<file path="config.mk">
export PLATFORM = ihp-sg13g2
export DESIGN_NAME = fwd_hazard_unit
export DESIGN_NICKNAME = d
export VERILOG_FILES = /design/src/rtl/fwd_hazard_unit.sv
export SDC_FILE = /design/constraint.sdc
export NUM_CORES = 1
export LEC_CHECK = 0
export ABC_AREA = 1
export ABC_CLOCK_PERIOD_IN_PS = 3200
export BUFFER_PORTS_ARGS = -buffer_cell sg13g2_buf_2
export CAP_MARGIN = 20
export CORE_AREA = 25 25 88 91
export CTS_CLUSTER_DIAMETER = 60
export DETAILED_ROUTE_END_ITERATION = 8
export DIE_AREA = 0 0 113 116
export GPL_ROUTABILITY_DRIVEN = 1
export PLACE_DENSITY = 0.72
export SLEW_MARGIN = 5
export SYNTH_ARGS = -nofsm -noshare
export SYNTH_HDL_FRONTEND = slang
export SYNTH_SLANG_ARGS = --single-unit
export TNS_END_PERCENT = 100
</file>
<file path="constraint.sdc">
create_clock -name clk -period 3.2 [get_ports clk]
set_clock_uncertainty 0.2 [all_clocks]
set_input_delay 0.64 -clock clk [delete_from_list [all_inputs] [get_ports clk]]
set_output_delay 0.64 -clock clk [all_outputs]
set_load 0.1 [all_outputs]
</file>
<file path="src/rtl/fwd_hazard_unit.sv">
// fwd_hazard_unit: operand forwarding select and load-use stall generation.
// Tracks in-flight register writes in a FWD_DEPTH-entry shift register, each
// entry carrying a countdown until its result can be forwarded.
// Optional build macro: FWD_PERF_CNT_EN adds stall / forward event counters.
module fwd_hazard_unit #(
   parameter int unsigned REG_LOGSIZE = 5,
   parameter int unsigned NUM_SRC     = 2,
   parameter int unsigned FWD_DEPTH   = 2,
   parameter int unsigned SEL_W       = $clog2(FWD_DEPTH + 1)
) (
   input  logic                           clk,
   input  logic                           rst_n,
   input  logic                           id_valid,
   input  logic                           id_regwrite,
   input  logic [REG_LOGSIZE-1:0]         id_rd,
   input  logic [SEL_W-1:0]               id_lat,
   input  logic [NUM_SRC*REG_LOGSIZE-1:0] id_src,
   input  logic                           flush,
   input  logic                           hold,
`ifdef FWD_PERF_CNT_EN
   output logic [31:0]                    perf_stall_cnt,
   output logic [31:0]                    perf_fwd_cnt,
`endif
   output logic [NUM_SRC*SEL_W-1:0]       sel,
   output logic                           stall
);

   logic                   ent_valid [FWD_DEPTH];
   logic [REG_LOGSIZE-1:0] ent_rd    [FWD_DEPTH];
   logic [SEL_W-1:0]       ent_cnt   [FWD_DEPTH];

   logic [NUM_SRC-1:0]     unready;
   logic [REG_LOGSIZE-1:0] src;
   logic                   found;
   logic                   push;
   logic [SEL_W-1:0]       lat_clip;

   // Per-operand select: youngest matching entry wins; unready match forces sel 0
   always_comb begin
      sel     = '0;
      unready = '0;
      src     = '0;
      found   = 1'b0;
      for (int unsigned i = 0; i < NUM_SRC; i++) begin
         src   = id_src[i*REG_LOGSIZE +: REG_LOGSIZE];
         found = 1'b0;
         if (src != '0) begin
            for (int unsigned k = 0; k < FWD_DEPTH; k++) begin
               if (!found && ent_valid[k] && (ent_rd[k] == src)) begin
                  found = 1'b1;
                  if (ent_cnt[k] == '0)
                     sel[i*SEL_W +: SEL_W] = SEL_W'(k + 1);
                  else
                     unready[i] = 1'b1;
               end
            end
         end
      end
   end

   // Stall and entry-0 load qualification; flush overrides stall
   always_comb begin
      stall    = id_valid && !flush && (|unready);
      push     = id_valid && id_regwrite && (id_rd != '0) && !stall && !flush;
      lat_clip = (id_lat > SEL_W'(FWD_DEPTH - 1)) ? SEL_W'(FWD_DEPTH - 1) : id_lat;
   end

   // Tracking shift register: shift and count down unless frozen by hold
   always_ff @(posedge clk or negedge rst_n) begin
      if (!rst_n) begin
         for (int unsigned k = 0; k < FWD_DEPTH; k++) begin
            ent_valid[k] <= 1'b0;
            ent_rd[k]    <= '0;
            ent_cnt[k]   <= '0;
         end
      end else if (!hold) begin
         for (int unsigned k = 1; k < FWD_DEPTH; k++) begin
            ent_valid[k] <= ent_valid[k-1];
            ent_rd[k]    <= ent_rd[k-1];
            ent_cnt[k]   <= (ent_cnt[k-1] != '0) ? ent_cnt[k-1] - SEL_W'(1) : '0;
         end
         ent_valid[0] <= push;
         ent_rd[0]    <= push ? id_rd : '0;
         ent_cnt[0]   <= push ? lat_clip : '0;
      end
   end

`ifdef FWD_PERF_CNT_EN
   // Event counters: stalled cycles and accepted issues that used a bypass
   always_ff @(posedge clk or negedge rst_n) begin
      if (!rst_n) begin
         perf_stall_cnt <= '0;
         perf_fwd_cnt   <= '0;
      end else if (!hold) begin
         if (stall)
            perf_stall_cnt <= perf_stall_cnt + 32'd1;
         if (id_valid && !stall && !flush && (sel != '0))
            perf_fwd_cnt <= perf_fwd_cnt + 32'd1;
      end
   end
`endif

endmodule

</file>
==> impl_metrics.env, run 1 <==
export IMPL_status="finished clean"
export IMPL_rsz0062_at_grt="false"
export IMPL_setup_violations=0
export IMPL_dr_wl_metal4_um=158
export IMPL_ys_seq_area_share_pct=36.2
export IMPL_place_gp_congestion=0.511
export IMPL_max_stage_delay_ns=0.23
export IMPL_p_leak_nw=120
export IMPL_cts_hold_buf=0
export IMPL_cp_end_kind="primary output"
export IMPL_dr_total_vias=1024
export IMPL_die_w_um=113
export IMPL_max_slew_margin_rel_pct=90.9
export IMPL_path_clk_slew_ns=0.08
export IMPL_fill_cells=256
export IMPL_finalCritPeriodShare_pct=76.6
export IMPL_synth_seq_cells=14
export IMPL_whs_path_depth=2
export IMPL_finalCriticalPeriod_ns=2.45
export IMPL_use_metal3_pct=6.49
export IMPL_ctsRootBufferMaster="buf_2"
export IMPL_wl_metal3_um=1790
export IMPL_place_area_sq_mm=0.00214
export IMPL_htreeDepth=1
export IMPL_globalRoutemetal4Util_pct=0.141
export IMPL_drc=0
export IMPL_cts_buffers=3
export IMPL_cts_buffer_depth=2
export IMPL_slowest_stage="buf_2"
export IMPL_yosys_warnings=1
export IMPL_synth_cell_type_count=21
export IMPL_cts_sinks=14
export IMPL_port_buffers=27
export IMPL_startpoint="id_src[2]"
export IMPL_synth_area_sq_mm=0.00189
export IMPL_grt_pass1_vias=1003
export IMPL_dr_pass1_iters=4
export IMPL_syn_inst=153
export IMPL_multiInputGateArea_sq_mm=0.00110
export IMPL_track_usage_pct=4.23
export IMPL_dp_hpwl_um=3400
export IMPL_antenna_found_initial=0
export IMPL_fmax_mhz=408
export IMPL_crit_path_max_fanout=8
export IMPL_nWellTaps=0
export IMPL_fanout_violations=0
export IMPL_min_delay_start="ent_cnt[0]"
export IMPL_critPathBufInv=3
export IMPL_ctsResizeCount=0
export IMPL_diodes=0
export IMPL_hold_path_end="ent_cnt[0]"
export IMPL_insertion_delay_ns=0.17
export IMPL_die_y_um=116
export IMPL_reg2reg_depth=9
export IMPL_grtUsagemetal2_pct=10.7
export IMPL_cp_arrival_ns=1.61
export IMPL_grt_pass1_wl_um=6230
export IMPL_synth_avg_cell_area_sq_um=12.4
export IMPL_postCtsSetupBuffers=0
export IMPL_cp_required_ns=2.36
export IMPL_worst_pin_slew_ns=0.229
export IMPL_rr_endpoint="ent_rd[8]"
export IMPL_finalNonFillerCells=184
export IMPL_design_core_area_sq_mm=0.00401
export IMPL_drive_above_1_share_pct=22.3
export IMPL_crit_top_cell="nand2_1"
export IMPL_hold_ws_ns=0.125
export IMPL_ios=28
export IMPL_placed_cells=181
export IMPL_drv_cap=0
export IMPL_grt_max_degree=9
export IMPL_nets=209
export IMPL_final_seq_area_sq_um=686
export IMPL_ir_drop_uv=1780
export IMPL_rows=17
export IMPL_cellPowerDensity_mw_per_mm2=162
export IMPL_criticalPathCategory="in -> out"
export IMPL_syn_nets=176
export IMPL_drt_first_iter_violations=71
export IMPL_dieArea_sq_mm=0.0131
export IMPL_top_usage_layer="Metal2"
export IMPL_critical_path_top_delay_family="simple AND/OR/NAND/NOR gates"
export IMPL_wire_per_inst_um=21.8
export IMPL_finalSetupTns_ns=0
export IMPL_path_cells="buf_2 -> inv_1 -> nand2_1 -> nand2_1 -> nor2_1 -> nand2_1 -> nor2_1 -> nand2_1 -> nand2_2 -> nand2_2 -> a21oi_1 -> buf_2"
export IMPL_rrSetupSlack_ns=1.87
export IMPL_startpoint_type="primary input"
export IMPL_stdcell_area_sq_mm=0.00217
export IMPL_syn_to_final_growth_pct=14.4
export IMPL_tritoncts="built"
export IMPL_vias_per_cell=5.57
export IMPL_wl_metal2_um=2070
export IMPL_overflow=0
export IMPL_final_hold_viol_count=0
export IMPL_reg2reg_from="ent_rd[8]"
export IMPL_slew_violations=0
export IMPL_hp_class="reg -> reg"
export IMPL_ant_nets=0
export IMPL_start_util_pct=47.2
export IMPL_wl_um=4010
[kinds of logic (layout without fill, tap and decap cells)]
logic type             Yosys count  count (layout)  synth area share (%)
AND/OR/NAND/NOR                 98              98                  41.6
XOR/XNOR                        14              14                  10.7
flip-flops                      14              14                  36.2
AO/OA/AOI/OAI                   10              10                  4.79
multiplexers                     1               1                 0.958
buffers and inverters           16              47                  5.75
[cell type report]
| class | count | area share (%) |
|---|---|---|
| timing repair buffer | 30 | 12.3 |
| sequential | 14 | 31.7 |
| multi-input combinational | 123 | 50.8 |
| inverter | 14 | 4.02 |
| clock buffer | 3 | 1.26 |
[Yosys cell counts]
master / number / share of area (%)
nand2_1: 47 / 18
nor2_1: 26 / 10
dfrbpq_1: 14 / 36
inv_1: 10 / 2.9
xor2_1: 9 / 6.9
nand3_1: 7 / 3.4
o21ai_1: 7 / 3.4
nand4_1: 6 / 3.4
xnor2_1: 5 / 3.8
nand2_2: 4 / 2.3
a21oi_1: 3 / 1.4
inv_2: 3 / 1.1
nand2b_1: 2 / 0.96
nor2_2: 2 / 1.1
or2_1: 2 / 0.96
buf_1: 1 / 0.38
buf_4: 1 / 0.77
inv_4: 1 / 0.57
mux2_1: 1 / 0.96
nor3_2: 1 / 0.86
nor4_1: 1 / 0.57
[metal layers]
metal	vias up	share of wire, %
Metal5	-	0
Metal4	0	3.9
Metal3	29	44
Metal2	441	52
Metal1	554	-
[worst register-to-register path: stages (launching register included)]
cell and delay [ns]:
dfrbpq_1 0.28, xnor2_1 0.13, nand2_1 0.09, nor2_2 0.06
nand2_1 0.06, nand2_1 0.08, nand2_2 0.06, nand2_2 0.07
nand4_1 0.13, nand2_1 0.06
[flip-flops by register name, summed over array words and instances (netlist names)]
name	cells
ent_rd	10
ent_cnt	2
ent_valid	2
[stage by stage]
step           setup WS (ns)  util [%]  total power [mW]
3_3_place_gp           0.767      53.3             0.302
5_1_grt                0.608      54.0             0.364
4_1_cts                0.738      54.0             0.352
2_1_floorplan          0.622         -             0.282
3_5_place_dp           0.739      53.3             0.303
6_report               0.750      54.0             0.351
[power by group]
part	switching [mW]	internal, mW
Clock	0.0330	0.0189
Combinational	0.0268	0.0222
Sequential	0.00604	0.244
Total	0.0659	0.285
[cell usage in the layout, fill, tap and decap left out]
master	Yosys	routed
nor2_1	26	26
nand2_2	4	4
o21ai_1	7	7
nand3_1	7	7
nor4_1	1	1
or2_1	2	2
inv_4	1	1
inv_2	3	3
inv_1	10	10
nor3_2	1	1
nand2b_1	2	2
xor2_1	9	9
a21oi_1	3	3
buf_1	1	3
nand4_1	6	6
xnor2_1	5	5
nand2_1	47	47
mux2_1	1	1
buf_2	0	30
dfrbpq_1	14	14
nor2_2	2	2
[worst max-delay path by stage]
| stage | endpoint | slack [ns] | depth (start not counted) |
|---|---|---|---|
| 3_5_place_dp | stall | 0.74 | 10 |
| 6_report | stall | 0.75 | 12 |
| 3_3_place_gp | stall | 0.77 | 12 |
| 5_1_grt | stall | 0.61 | 12 |
| 2_1_floorplan | stall | 0.62 | 10 |
| 4_1_cts | stall | 0.74 | 10 |
Note: power is estimated with default switching activity, not from simulation.
==> run 2: changes to the inputs <==
- ABC_CLOCK_PERIOD_IN_PS: 3200 -> 2460
- clock period: 3.2 -> 2.46 ns (I/O delays scaled with it)
==> run 2 against run 1 <==
Effect of this change:
- count of clock-buffer cells in the layout stayed put
- critical endpoint unchanged
- hold slack did not move
- first-iteration DRC count did not move
- clock power is 30% higher
- final cell count unchanged
==> impl_metrics.env, run 2 (synthesis gave the netlist of run 1 again) <==
export IMPL_cts_buffers=3
export IMPL_place_ws_ns=0.295
export IMPL_tritoncts="built"
export IMPL_fmax_mhz=464
export IMPL_hp_class="reg -> reg"
export IMPL_place_gp_congestion=0.511
export IMPL_ir_drop_uv=2320
export IMPL_postCtsSetupBuffers=0
export IMPL_crit_path_max_fanout=8
export IMPL_ctsResizeCount=0
export IMPL_reg2reg_from="ent_rd[8]"
export IMPL_fill_cells=255
export IMPL_rsz0062_at_grt="false"
export IMPL_rrSetupSlack_ns=1.13
export IMPL_dp_hpwl_um=3400
export IMPL_grt_pass1_wl_um=6230
export IMPL_vias_per_cell=5.57
export IMPL_ctsRootBufferMaster="buf_2"
export IMPL_max_slew_margin_rel_pct=90.9
export IMPL_cts_sinks=14
export IMPL_dieArea_sq_mm=0.0131
export IMPL_worst_pin_slew_ns=0.229
export IMPL_drc=0
export IMPL_syn_to_final_growth_pct=14.4
export IMPL_cp_required_ns=1.77
export IMPL_ant_nets=0
export IMPL_status="finished clean"
export IMPL_finalCriticalPeriod_ns=2.15
export IMPL_fin_ws_ns=0.306
export IMPL_port_buffers=27
export IMPL_cp_endpoint="stall"
export IMPL_start_util_pct=47.2
export IMPL_dr_total_vias=1024
export IMPL_drive_above_1_share_pct=22.3
export IMPL_wire_per_inst_um=21.8
export IMPL_rr_endpoint="ent_rd[8]"
export IMPL_ios=28
export IMPL_final_seq_area_sq_um=686
export IMPL_track_usage_pct=4.23
export IMPL_grt_pass1_vias=1003
export IMPL_final_hold_viol_count=0
export IMPL_finalNonFillerCells=184
export IMPL_setup_violations=0
export IMPL_antenna_found_initial=0
export IMPL_overflow=0
export IMPL_cp_end_kind="primary output"
export IMPL_layout_commonest_cell="nand2_1"
export IMPL_design_core_area_sq_mm=0.00401
export IMPL_cts_hold_buf=0
export IMPL_largest_register="ent_rd"
export IMPL_slew_violations=0
export IMPL_wl_um=4010
export IMPL_criticalPathCategory="in -> out"
export IMPL_nWellTaps=0
export IMPL_startpoint_type="primary input"
export IMPL_drt_first_iter_violations=71
export IMPL_rows=17
export IMPL_die_w_um=113
export IMPL_htreeDepth=1
export IMPL_path_clk_slew_ns=0.08
export IMPL_die_y_um=116
export IMPL_reg2reg_depth=9
export IMPL_multiInputGateArea_sq_mm=0.00110
export IMPL_dr_pass1_iters=4
export IMPL_diodes=0
export IMPL_drv_cap=0
export IMPL_reg_largest_list="ent_rd: 10 flops, ent_cnt: 2 flops, ent_valid: 2 flops"
export IMPL_largest_reg_flops=10
export IMPL_cellPowerDensity_mw_per_mm2=211
export IMPL_nets=209
export IMPL_finalSetupTns_ns=0
export IMPL_cp_arrival_ns=1.46
export IMPL_finalCritPeriodShare_pct=87.6
export IMPL_grt_max_degree=9
export IMPL_placed_cells=181
export IMPL_cts_buffer_depth=2
export IMPL_p_leak_nw=120
export IMPL_final_cell_mix="nand2_1, buf_2, nor2_1"
export IMPL_insertion_delay_ns=0.17
export IMPL_startpoint="id_src[2]"
export IMPL_fanout_violations=0
[run 2: how the worst min path moves through the flow]
stage | startpoint | slack [ns] | end | depth (start not counted)
2_1_floorplan | ent_valid[0] | 0.07 | ent_valid[0] | 2
3_3_place_gp | ent_valid[0] | 0.10 | ent_valid[0] | 2
3_5_place_dp | ent_cnt[0] | 0.11 | ent_cnt[0] | 2
4_1_cts | ent_cnt[0] | 0.13 | ent_cnt[0] | 2
5_1_grt | ent_rd[4] | 0.15 | ent_rd[4] | 2
6_report | ent_cnt[0] | 0.12 | ent_cnt[0] | 2
[run 2: routing by layer]
metal	track usage, %	routed length (um)
Metal5	0	0
Metal4	0.141	158
Metal3	6.49	1790
Metal2	10.7	2070
[run 2: final cells by class]
class                           instances  share of cell area [%]
Multi-Input combinational cell        123                    50.8
Clock buffer                            3                    1.26
Sequential cell                        14                    31.7
Timing Repair Buffer                   30                    12.3
Inverter                               14                    4.02
[run 2: stage by stage]
| step | total power, mW | cell area, sq um | utilization [%] | hold slack, ns |
|---|---|---|---|---|
| global route | 0.474 | 2170 | 54.0 | 0.152 |
| global placement | 0.393 | 2140 | 53.3 | 0.101 |
| finish | 0.456 | 2170 | 54.0 | 0.125 |
| CTS | 0.458 | 2170 | 54.0 | 0.127 |
| floorplan | 0.367 | 1890 | - | 0.0727 |
| detailed placement | 0.395 | 2140 | 53.3 | 0.105 |
[run 2: worst max-delay path: stages]
cell and delay [ns]:
buf_2 0.07, inv_1 0.05, nand2_1 0.04, nand2_1 0.05, nor2_1 0.06, nand2_1 0.06
nor2_1 0.06, nand2_1 0.11, nand2_2 0.05, nand2_2 0.10, a21oi_1 0.09, buf_2 0.23
[run 2: power breakdown]
part           internal [mW]  switching [mW]  total, mW
Clock                 0.0246          0.0430     0.0676
Sequential             0.317         0.00785      0.325
Combinational         0.0289          0.0349     0.0638
Total                  0.371          0.0857      0.456
==> run 3: changes to the inputs <==
- CELL_PAD_IN_SITES_DETAIL_PLACEMENT: unset -> 1
- CELL_PAD_IN_SITES_GLOBAL_PLACEMENT: unset -> 2
- CORE_AREA: 25 25 88 91 -> unset
- CORE_MARGIN: unset -> 25
- CORE_UTILIZATION: unset -> 32
- DIE_AREA: 0 0 113 116 -> unset
- PLACE_DENSITY: 0.72 -> unset
- PLACE_DENSITY_LB_ADDON: unset -> 0.15
==> run 3 against run 2 <==
Effect of this change:
- final cell count is the same
- power grew 6.9%
- cell area grew 0.75%
- die area grew 23%
- core utilization shrank 14 points
- sequential share of layout area shrank 0.24 points
- sequential power is essentially flat
- first-iteration DRC count shrank 45%
- critical path type unchanged
- highest routed layer unchanged
==> impl_metrics.env, run 3 (synthesis gave the netlist of run 1 again) <==
export IMPL_reg_largest_list="ent_rd: 10 flops, ent_cnt: 2 flops, ent_valid: 2 flops"
export IMPL_power_frac_comb_pct=13.1
export IMPL_overflow=0
export IMPL_path_clk_slew_ns=0.05
export IMPL_p_clk_share_pct=19.9
export IMPL_wl_um=4470
export IMPL_max_stage_delay_ns=0.23
export IMPL_largest_reg_flops=10
export IMPL_path_cells="buf_2 -> inv_1 -> nand2_1 -> nand3_1 -> nor2_1 -> nand3_1 -> nand2_1 -> nand2_2 -> a21oi_1 -> buf_2"
export IMPL_globalRoutemetal4Util_pct=0
export IMPL_die_w_um=127
export IMPL_hp_class="reg -> reg"
export IMPL_vias_per_cell=5.35
export IMPL_use_metal3_pct=6.33
export IMPL_tritoncts="built"
export IMPL_p_leak_nw=195
export IMPL_fanout_violations=0
export IMPL_finalCriticalPeriod_ns=2.19
export IMPL_dieArea_sq_mm=0.0161
export IMPL_cp_required_ns=1.77
export IMPL_start_util_pct=34.6
export IMPL_internal_power_mw=0.393
export IMPL_layout_commonest_cell="nand2_1"
export IMPL_grtUsagemetal2_pct=10.3
export IMPL_postCtsSetupBuffers=0
export IMPL_fmax_mhz=456
export IMPL_drv_cap=0
export IMPL_rows=19
export IMPL_fin_ws_ns=0.269
export IMPL_final_seq_area_sq_um=686
export IMPL_cellPowerDensity_mw_per_mm2=224
export IMPL_power_mw=0.488
export IMPL_finalSetupTns_ns=0
export IMPL_setup_violations=0
export IMPL_criticalPathCategory="in -> out"
export IMPL_top_usage_layer="Metal2"
export IMPL_final_hold_viol_count=0
export IMPL_track_usage_pct=4.05
export IMPL_seqPwrFrac_pct=67.1
export IMPL_largest_register="ent_rd"
export IMPL_dp_hpwl_um=3900
export IMPL_antenna_found_initial=0
export IMPL_place_ws_ns=0.241
export IMPL_rsz0062_at_grt="false"
export IMPL_wire_per_inst_um=24.3
export IMPL_ctsResizeCount=0
export IMPL_finalCritPeriodShare_pct=89.0
export IMPL_grt_pass1_vias=1129
export IMPL_htreeDepth=1
export IMPL_slowest_stage="buf_2"
export IMPL_cts_sinks=14
export IMPL_multiInputGateArea_sq_mm=0.00110
export IMPL_grt_max_degree=9
export IMPL_drt_first_iter_violations=39
export IMPL_dr_total_vias=984
export IMPL_diodes=0
export IMPL_p_sw_mw=0.0948
export IMPL_swShare_pct=19.4
export IMPL_worst_pin_slew_ns=0.231
export IMPL_ir_drop_uv=1790
export IMPL_cp_end_kind="primary output"
export IMPL_insertion_delay_ns=0.18
export IMPL_port_buffers=27
export IMPL_place_gp_congestion=0.503
export IMPL_cts_hold_buf=0
export IMPL_nWellTaps=0
export IMPL_ctsRootBufferMaster="buf_4"
export IMPL_die_y_um=127
export IMPL_ant_nets=0
export IMPL_dr_pass1_iters=4
export IMPL_cts_buffers=3
export IMPL_final_cell_mix="nand2_1, buf_2, nor2_1"
export IMPL_drive_above_1_share_pct=22.3
export IMPL_nets=209
export IMPL_cts_buffer_depth=2
export IMPL_fill_cells=428
export IMPL_drc=0
export IMPL_cp_arrival_ns=1.50
export IMPL_slew_violations=0
export IMPL_ios=28
export IMPL_grt_pass1_wl_um=7080
export IMPL_syn_to_final_growth_pct=15.2
export IMPL_design_core_area_sq_mm=0.00548
export IMPL_max_slew_margin_rel_pct=90.8
export IMPL_crit_path_max_fanout=8
export IMPL_startpoint_type="primary input"
export IMPL_status="finished clean"
export IMPL_post_route_util_pct=39.8
## run 3: cell types whose count changed in the layout (fill, tap and decap cells not counted)
cell / previous run / this run
buf_4: 0 / 3
buf_2: 30 / 27
## run 3: path summary, 6_finish.rpt
kind	start	endpoint	slack (ns)	depth (start not counted)
max	id_src[8]	stall	0.27	10
min	ent_valid[0]	ent_valid[0]	0.12	2
max reg2reg	ent_rd[7]	ent_rd[6]	1.16	10
min reg2reg	ent_valid[0]	ent_valid[0]	0.12	2
max in group asynchronous	rst_n	ent_rd[4]	1.41	2
min in group asynchronous	rst_n	ent_rd[8]	0.35	1
## run 3: layout make-up
type	count	area share [%]
inverters	14	3.99
multi-input cells	123	50.4
repair buffers	30	12.2
clock buffers	3	2.00
flip-flops and latches	14	31.4
## run 3: worst max-delay path, delay by kind of cell
kind / cells / cell delay [ns]
compound gates: 1 / 0.10
buf+inv: 3 / 0.36
simple gates: 6 / 0.54
## run 3: routing by layer
| layer | routed length, um | part of all wire [%] | vias to the layer above |
|---|---|---|---|
| Metal4 | 24 | 0.54 | 0 |
| Metal2 | 2450 | 55 | 424 |
| Metal3 | 1990 | 45 | 4 |
| Metal1 | - | - | 556 |
| Metal5 | 0 | 0 | - |
## run 3: power groups by stage
stage | combinational (mW) | clock (mW) | sequential [mW]
2_1_floorplan | 0.0374 | 0 | 0.329
6_report | 0.0637 | 0.0969 | 0.327
3_5_place_dp | 0.0641 | 0 | 0.332
3_3_place_gp | 0.0628 | 0 | 0.333
5_1_grt | 0.0719 | 0.110 | 0.328
4_1_cts | 0.0645 | 0.0998 | 0.328
## run 3: metrics by stage
step | cells | cell area (sq um) | hold slack, ns
2_1_floorplan | 153 | 1890 | 0.0727
3_3_place_gp | 181 | 2140 | 0.116
3_5_place_dp | 181 | 2140 | 0.117
4_1_cts | 184 | 2180 | 0.133
5_1_grt | 184 | 2180 | 0.156
6_report | 184 | 2180 | 0.125
